===== src/rtl/rram_write_verify_ctrl.sv =====
// Write/verify sequencer for the 64x64 single-port RRAM macro.
// Define RRAM_WRITE_VERIFY_EN to enable read-back verify and retries.
module rram_write_verify_ctrl #(
  parameter int DATA_WIDTH = 64,
  parameter int ADDR_WIDTH = 6,
  parameter int RETRY_W    = 4,
  parameter int MAX_RETRY  = 3
) (
  input  logic                  clk0,
  input  logic                  rstb0,
  input  logic                  req_valid,
  output logic                  req_ready,
  input  logic                  req_we,
  input  logic [ADDR_WIDTH-1:0] req_addr,
  input  logic [DATA_WIDTH-1:0] req_wdata,
  output logic                  resp_valid,
  input  logic                  resp_ready,
  output logic [DATA_WIDTH-1:0] resp_rdata,
  output logic                  resp_fail,
  output logic [RETRY_W-1:0]    resp_retries,
  output logic                  mem_csb0,
  output logic                  mem_web0,
  output logic [ADDR_WIDTH-1:0] mem_addr0,
  output logic [DATA_WIDTH-1:0] mem_din0,
  input  logic [DATA_WIDTH-1:0] mem_dout0
);

  // The retry counter must be able to hold MAX_RETRY.
  if (MAX_RETRY >= (1 << RETRY_W)) begin : g_bad_max_retry
    $error("MAX_RETRY must be below 2**RETRY_W");
  end

  typedef enum logic [2:0] {
    IDLE,
    WR,
`ifdef RRAM_WRITE_VERIFY_EN
    VRD,
    VCAP,
`endif
    RD,
    RCAP,
    DONE
  } state_e;

`ifdef RRAM_WRITE_VERIFY_EN
  localparam logic [RETRY_W-1:0] MAX_R =
    RETRY_W'(MAX_RETRY);
`endif

  state_e                state_q, state_d;
  logic [ADDR_WIDTH-1:0] addr_q, addr_d;
  logic [DATA_WIDTH-1:0] wdata_q, wdata_d;
  logic [DATA_WIDTH-1:0] rdata_q, rdata_d;
  logic [RETRY_W-1:0]    retry_q, retry_d;
  logic                  fail_q, fail_d;

  // State, request latches and response registers.
  always_ff @(posedge clk0) begin
    if (!rstb0) begin
      state_q <= IDLE;
      addr_q  <= '0;
      wdata_q <= '0;
      rdata_q <= '0;
      retry_q <= '0;
      fail_q  <= 1'b0;
    end else begin
      state_q <= state_d;
      addr_q  <= addr_d;
      wdata_q <= wdata_d;
      rdata_q <= rdata_d;
      retry_q <= retry_d;
      fail_q  <= fail_d;
    end
  end

  // Next state and macro strobes, decoded from registered state only.
  always_comb begin
    state_d    = state_q;
    addr_d     = addr_q;
    wdata_d    = wdata_q;
    rdata_d    = rdata_q;
    retry_d    = retry_q;
    fail_d     = fail_q;
    req_ready  = 1'b0;
    resp_valid = 1'b0;
    mem_csb0   = 1'b1;
    mem_web0   = 1'b1;
    unique case (state_q)
      IDLE: begin
        req_ready = 1'b1;
        if (req_valid) begin
          addr_d  = req_addr;
          wdata_d = req_wdata;
          retry_d = '0;
          fail_d  = 1'b0;
          state_d = req_we ? WR : RD;
        end
      end
      WR: begin
        mem_csb0 = 1'b0;
        mem_web0 = 1'b0;
`ifdef RRAM_WRITE_VERIFY_EN
        state_d  = VRD;
`else
        state_d  = DONE;
`endif
      end
`ifdef RRAM_WRITE_VERIFY_EN
      VRD: begin
        mem_csb0 = 1'b0;
        state_d  = VCAP;
      end
      VCAP: begin
        rdata_d = mem_dout0;
        if (mem_dout0 == wdata_q) begin
          state_d = DONE;
        end else if (retry_q < MAX_R) begin
          retry_d = retry_q + RETRY_W'(1);
          state_d = WR;
        end else begin
          fail_d  = 1'b1;
          state_d = DONE;
        end
      end
`endif
      RD: begin
        mem_csb0 = 1'b0;
        state_d  = RCAP;
      end
      RCAP: begin
        rdata_d = mem_dout0;
        state_d = DONE;
      end
      DONE: begin
        resp_valid = 1'b1;
        if (resp_ready) state_d = IDLE;
      end
      default: state_d = IDLE;
    endcase
  end

  assign mem_addr0    = addr_q;
  assign mem_din0     = wdata_q;
  assign resp_rdata   = rdata_q;
  assign resp_fail    = fail_q;
  assign resp_retries = retry_q;

endmodule

===== config.mk =====
export PLATFORM = asap7
export DESIGN_NAME = rram_write_verify_ctrl
export DESIGN_NICKNAME = d
export VERILOG_FILES = /design/src/rtl/rram_write_verify_ctrl.sv
export SDC_FILE = /design/constraint.sdc
export NUM_CORES = 1
export LEC_CHECK = 0
export ABC_AREA = 0
export ABC_CLOCK_PERIOD_IN_PS = 210
export BUFFER_PORTS_ARGS = -buffer_cell BUFx4_ASAP7_75t_R
export CORE_MARGIN = 2.5
export CORE_UTILIZATION = 49
export CORNER = BC
export CTS_CLUSTER_SIZE = 10
export DETAILED_ROUTE_END_ITERATION = 8
export PLACE_DENSITY = 0.8
export SLEW_MARGIN = 20
export SYNTH_ARGS = -nofsm -noshare
export SYNTH_HDL_FRONTEND = slang
export SYNTH_SLANG_ARGS = --single-unit

===== constraint.sdc =====
# times in ps, capacitances in fF
create_clock -name clk0 -period 210 [get_ports clk0]
set_input_delay 21 -clock clk0 [delete_from_list [all_inputs] [get_ports clk0]]
set_output_delay 21 -clock clk0 [all_outputs]
set_load 5 [all_outputs]

==> results.yml, run 1 <==
status:
  status: "finished, final reports clean"
timing:
  setup_slack_ps: 7.14
  hold_viol: 0
  clock.fmax_mhz: 4930
  maxSlewHeadroom: 0.598
  skew_ps: 3.47
  fin_crit_sh: 0.966
  drv_slew: 0
  worstMarginPinSlew_ps: 129
  tns_ps: 0
  setup_viol: 0
  min_period_ps: 203
  rsz0062_at_grt: "false"
finish:
  fillCellCount: 629
  antenna_cells: 0
  seq_area_um2: 40.0
  multiInputGateArea_um2: 29.9
  final_common_cell: "BUFx4"
  num-nets-final: 1228
  syn2layout_area_growth_pct: 61.6
  post-route-cell-area_um2: 132
  final_util: 0.808
  final_cell_mix: "BUFx4, BUFx2, INVx1, DFFHQNx1, OA211x2"
  layout-drive-gt1-share: 0.678
worst_setup_path:
  reg2reg_to: "resp_rdata[13]"
  r2r-start: "state_q[1]"
  arrival_ps: 182
  crit_path_start: "state_q[2]"
  reg2reg_slack_ps: 18
  path_depth: 4
  crit_path_top_delay_cell: "DFFHQNx2"
  cp_max_fo: 19
  crit_type: "register to output port"
  endpoint_kind: "output port"
  slowest_delay_ps: 47
  ff2ff_path_depth: 4
  crit_end: "mem_web0"
  path_buf_inv: 3
  cp.required_ps: 189
  cp_cell_sequence: "INVx4 -> BUFx6f -> OR3x1 -> BUFx4"
  critPathTopFamily: "flip-flops"
  worstSetupStartpointType: "register"
route:
  wl_m4_um: 396
  vias: 7966
  ant_nets: 0
  drt_pre_antenna_iters: 4
  drt_iter0_drc: 212
  post-route-drc-count: 0
  dr_wl_m3_mm: 1.43
  wire_per_inst_um: 2.43
  viasPerCell: 6.66
  drt-m2-wl_um: 816
  routed_wl_mm: 2.91
global_routing:
  grt_max_degree: 71
  grtUsagem2: 0.169
  grt_pass1_wl_mm: 4.22
  grt_use_m4: 0.0630
  grt_pass1_vias: 7724
  overflow: 0
  track_usage: 0.105
  use_m3: 0.221
  grt.busiest_layer: "M3"
yosys:
  netlist_top_cells_area: "DFFHQNx1, OA211x2, OR4x1, INVx1, OR2x2"
  synth_cells: 625
  yosys.area.top_type: "DFFHQNx1"
  yosysTopAreaCellShare: 0.490
  yosysUniqueCellTypes: 21
  yosys_warnings: 1
  syn_avg_cell_area_um2: 0.130
  netlist_area_um2: 81.5
  yosysSeqAreaShare: 0.490
  yosys_register_bits: 137
floorplanning:
  io_pins: 282
  start_util: 0.500
  rows: 47
  die_w_um: 17.9
  coreArea_um2: 163
  die_y_um: 17.9
  die_area_um2: 320
cts:
  cts.sinks: 137
  clkTransAtPathRegs_ps: 12
  clk_latency_ps: 61
  clockBufferDepth: 2
  ctsHtreeMaxLevel: 4
  cts_tree: "built"
  cts_made_buffers: 17
  clockRootBuffer: "BUFx4"
flow_run:
  maxCapViolations: 0
power:
  power.leakage_nw: 91.6
  power.density_mw_per_mm2: 24300
  total_power_w: 0.00320
  ir_drop_mv: 8.69
place:
  globalplace.congestion: 0.562
  placed_area_um2: 109
  io_buffers: 276
  place_hpwl_mm: 1.99
  pre_cts_slack_ps: 28.0
min_path:
  holdCritPathClass: "input pin to register"
==> worst min-delay path by stage <==
stage / to / slack (ps) / start / cells after the start
global placement: mem_din0[53] / 49 / req_wdata[53] / 2
detailed placement: mem_din0[44] / 49 / req_wdata[44] / 2
CTS: resp_rdata[17] / 0.05 / mem_dout0[17] / 3
global route: resp_rdata[17] / 0.09 / mem_dout0[17] / 3
finish: resp_rdata[63] / 2 / mem_dout0[63] / 3
floorplan: mem_addr0[0] / 32 / req_addr[0] / 1
==> kinds of logic (layout without fill, tap and decap cells) <==
group / Yosys count / after routing / synth area share
other: 1 / 5 / 0.000536
DFF: 137 / 137 / 0.490
AOI/OAI and AO/OA: 137 / 137 / 0.195
and+or+nand+nor: 146 / 146 / 0.170
xor gates and xnor gates: 1 / 1 / 0.00197
buffers and inverters: 203 / 676 / 0.142
==> worst reg2reg max path: cells and delay by family, from the launching register on <==
family / cells / stage delay, ps
AO/OA/AOI/OAI: 1 / 26
flip-flops: 1 / 42
AND/OR/NAND/NOR: 1 / 67
buffers and inverters: 2 / 53
==> state kept, by name, indices dropped and copies added, names as in the netlist <==
register / cells
resp_rdata: 64
mem_din0: 64
mem_addr0: 6
state_q: 3
==> metal layers <==
metal	up-vias	part of all wire
M5	0	0.092
M6	0	0
M4	213	0.14
M1	3016	-
M3	695	0.49
M7	-	0
M2	4042	0.28
==> repair_timing <==
action / CTS / global route
resized for setup: 4 / 2
setup endpoints to repair: 3 / 1
hold endpoints to repair: 128 / 5
setup buffers: 3 / 3
hold buffers: 199 / 5
==> where the power goes <==
group	internal, W	switching [W]	leakage, nW	total [W]
clock	0.000908	0.000418	6.66	0.00133
combinational	0.000421	0.000348	62.6	0.000770
sequential	0.00109	0.0000214	22.3	0.00111
==> cell usage after synthesis (all sizes together) <==
library cell	count
AND4	4
INV	139
OR4	64
AND2	2
NAND2	2
OR2	69
OA211	133
AND3	4
OA21	1
DFFHQN	137
TIELO	1
AO21	3
OR3	1
BUF	64
XOR2	1
==> area by class of cell <==
type	count	area share
timing repair buffer	505	0.348
sequential	137	0.303
multi-input combinational	284	0.227
clock buffer	29	0.0507
inverter	139	0.0465
tap	94	0.0208
clock inverter	3	0.00188
tie	5	0.00166
==> stage by stage <==
| step | hold slack [ps] | instances |
|---|---|---|
| finish | 1.85 | 1196 |
| global route | 0.0870 | 1196 |
| CTS | 0.0525 | 1188 |
| detailed placement | 49.0 | 954 |
| global placement | 48.9 | 954 |
| floorplan | 32.1 | 629 |
Power figures use the tool's default switching activity.
==> inputs of run 2 (changes only) <==
--- a/config.mk
+++ b/config.mk
@@ -7,7 +7,7 @@
 export LEC_CHECK = 0
-export ABC_AREA = 0
+export ABC_AREA = 1
 export ABC_CLOCK_PERIOD_IN_PS = 210
-export BUFFER_PORTS_ARGS = -buffer_cell BUFx4_ASAP7_75t_R
+export BUFFER_PORTS_ARGS = -buffer_cell BUFx2_ASAP7_75t_R
 export CORE_MARGIN = 2.5
-export CORE_UTILIZATION = 49
+export CORE_UTILIZATION = 50
 export CORNER = BC
==> constraint.sdc (replaced) <==
# times in ps, capacitances in fF
create_clock -name clk0 -period 210 [get_ports clk0]
set_input_delay 42 -clock clk0 [delete_from_list [all_inputs] [get_ports clk0]]
set_output_delay 42 -clock clk0 [all_outputs]
set_load 5 [all_outputs]
==> results.yml, run 2 <==
timing:
  setup_viol: 0
  min_period_ps: 209
  clock.fmax_mhz: 4780
  setup_slack_ps: 0.835
  maxSlewHeadroom: 0.751
  worstMarginPinSlew_ps: 79.7
  hold_viol: 0
  drv_slew: 0
  fin_crit_sh: 0.996
  rsz0062_at_grt: "true"
  tns_ps: 0
  skew_ps: 3.07
floorplanning:
  die_y_um: 18.5
  coreArea_um2: 178
  start_util: 0.513
  io_pins: 282
  die_area_um2: 343
  rows: 49
  die_w_um: 18.5
min_path:
  holdCritPathClass: "input pin to register"
  min_delay_path_depth: 4
route:
  drt_iter0_drc: 121
  post-route-drc-count: 0
  dr_wl_m3_mm: 1.14
  drt-m2-wl_um: 734
  vias: 6901
  ant_nets: 0
  wire_per_inst_um: 2.03
  routed_wl_mm: 2.43
  drt_pre_antenna_iters: 3
  wl_m4_um: 285
  viasPerCell: 5.75
global_routing:
  grt_pass1_vias: 6766
  track_usage: 0.0856
  overflow: 0
  grt_pass1_wl_mm: 3.69
  grt_max_degree: 45
worst_setup_path:
  crit_type: "register to output port"
  path_depth: 5
  crit_path_top_delay_cell: "DFFHQNx1"
  cp_cell_sequence: "INVx1 -> NOR2x1 -> NAND2x2 -> OA21x2 -> BUFx6f"
  path_buf_inv: 2
  arrival_ps: 167
  endpoint_kind: "output port"
  ff2ff_path_depth: 8
  critPathTopFamily: "flip-flops"
  reg2reg_slack_ps: 6
  cp_max_fo: 2
  cp.required_ps: 168
  slowest_delay_ps: 38
  worstSetupStartpointType: "register"
cts:
  ctsHtreeMaxLevel: 4
  cts.sinks: 137
  clockBufferDepth: 2
  clk_latency_ps: 60
  clockRootBuffer: "BUFx4"
  clkTransAtPathRegs_ps: 12
  cts_made_buffers: 17
  cts_tree: "built"
finish:
  fin_cells: 1200
  layout-drive-gt1-share: 0.519
  final_common_cell: "BUFx2"
  final_cell_mix: "BUFx2, INVx1, DFFHQNx1, OAI21x1, AND2x2"
  antenna_cells: 0
  num-nets-final: 1228
  syn2layout_area_growth_pct: 39.5
  post-route-cell-area_um2: 127
yosys:
  async_flop_share: 0
  yosys.area.top_type: "DFFHQNx1"
  netlist_area_um2: 91.2
  syn_avg_cell_area_um2: 0.134
  netlist_top_cells_area: "DFFHQNx1, OAI21x1, AOI21x1, INVx1, AND2x2"
  yosys_warnings: 1
  yosysTopAreaCellShare: 0.438
  ys.flop_type: "DFFHQNx1"
  yosys_register_bits: 137
  synth_cells: 683
  synth_commonest_cells: "INVx1, DFFHQNx1, OAI21x1"
  yosysSeqAreaShare: 0.438
  yosysMostFrequentCell: "INVx1"
  yosysUniqueCellTypes: 21
place:
  place_hpwl_mm: 1.87
  placed_area_um2: 111
  io_buffers: 276
  pre_cts_slack_ps: 24.6
  globalplace.congestion: 0.563
  dp_cells: 1029
status:
  status: "finished, final reports clean"
power:
  total_power_w: 0.00314
  power.leakage_nw: 75.6
  power.density_mw_per_mm2: 24700
  ir_drop_mv: 8.18
flow_run:
  maxCapViolations: 0
run 2: report_power, final:
group	internal [W]	switching (W)	total, W	leakage [nW]
logic	0.000377	0.000483	0.000860	48.0
registers	0.00111	0.0000494	0.00116	22.3
clock network	0.000676	0.000441	0.00112	5.32
total	0.00217	0.000974	0.00314	75.6
run 2: worst register-to-register path, stage by stage (launching register included):
cell and delay (ps):
DFFHQNx1 41, BUFx3 18, NAND2x2 10, NOR2x2 11
BUFx3 16, NAND2x2 17, BUFx6f 25, AND2x2 49
NOR2x1 8
run 2: final cells by class:
cell class	count	area, µm²
tie	5	0.219
clock inverter	10	1.12
clock buffer	22	4.78
sequential	137	39.9
tap	98	2.86
inverter	141	6.18
multi-input combinational	355	39.3
fill	848	50.6
timing repair buffer	432	32.9
run 2: stage by stage:
step	utilization	hold WS, ps
global placement	0.624	35.8
floorplan	-	35.1
CTS	0.715	2.09
global route	0.716	1.67
detailed placement	0.624	36.2
finish	0.716	4.00
run 2: what timing repair did:
action	4_1_cts	5_1_grt
setup buffers	3	2
resized for setup	7	1
setup endpoints to repair	4	3
hold buffers	134	0
pin swaps	1	0
hold endpoints to repair	134	0
run 2: metal layers:
metal  vias up  global-route usage  part of all wire
M1        2880                   -                 -
M2        3366               0.144              0.30
M3         439               0.170              0.47
M4         214              0.0519              0.12
M5           2              0.0561              0.11
M6           0                   0                 0
M7           -                   0                 0
run 2: logic make-up after synthesis:
family,Yosys count,synth area share
buffers and inverters,190,0.132
flip-flops,137,0.438
AO/OA/AOI/OAI,202,0.257
other,1,0.000479
AND/OR/NAND/NOR,153,0.172
run 2: path summary, 6_finish.rpt:
| check | start | end |
|---|---|---|
| worst max-delay path | state_q[2] | mem_csb0 |
| worst min-delay path | resp_ready | state_q[2] |
| worst min register to register | resp_rdata[7] | resp_rdata[7] |
| worst max register to register | state_q[0] | mem_addr0[2] |
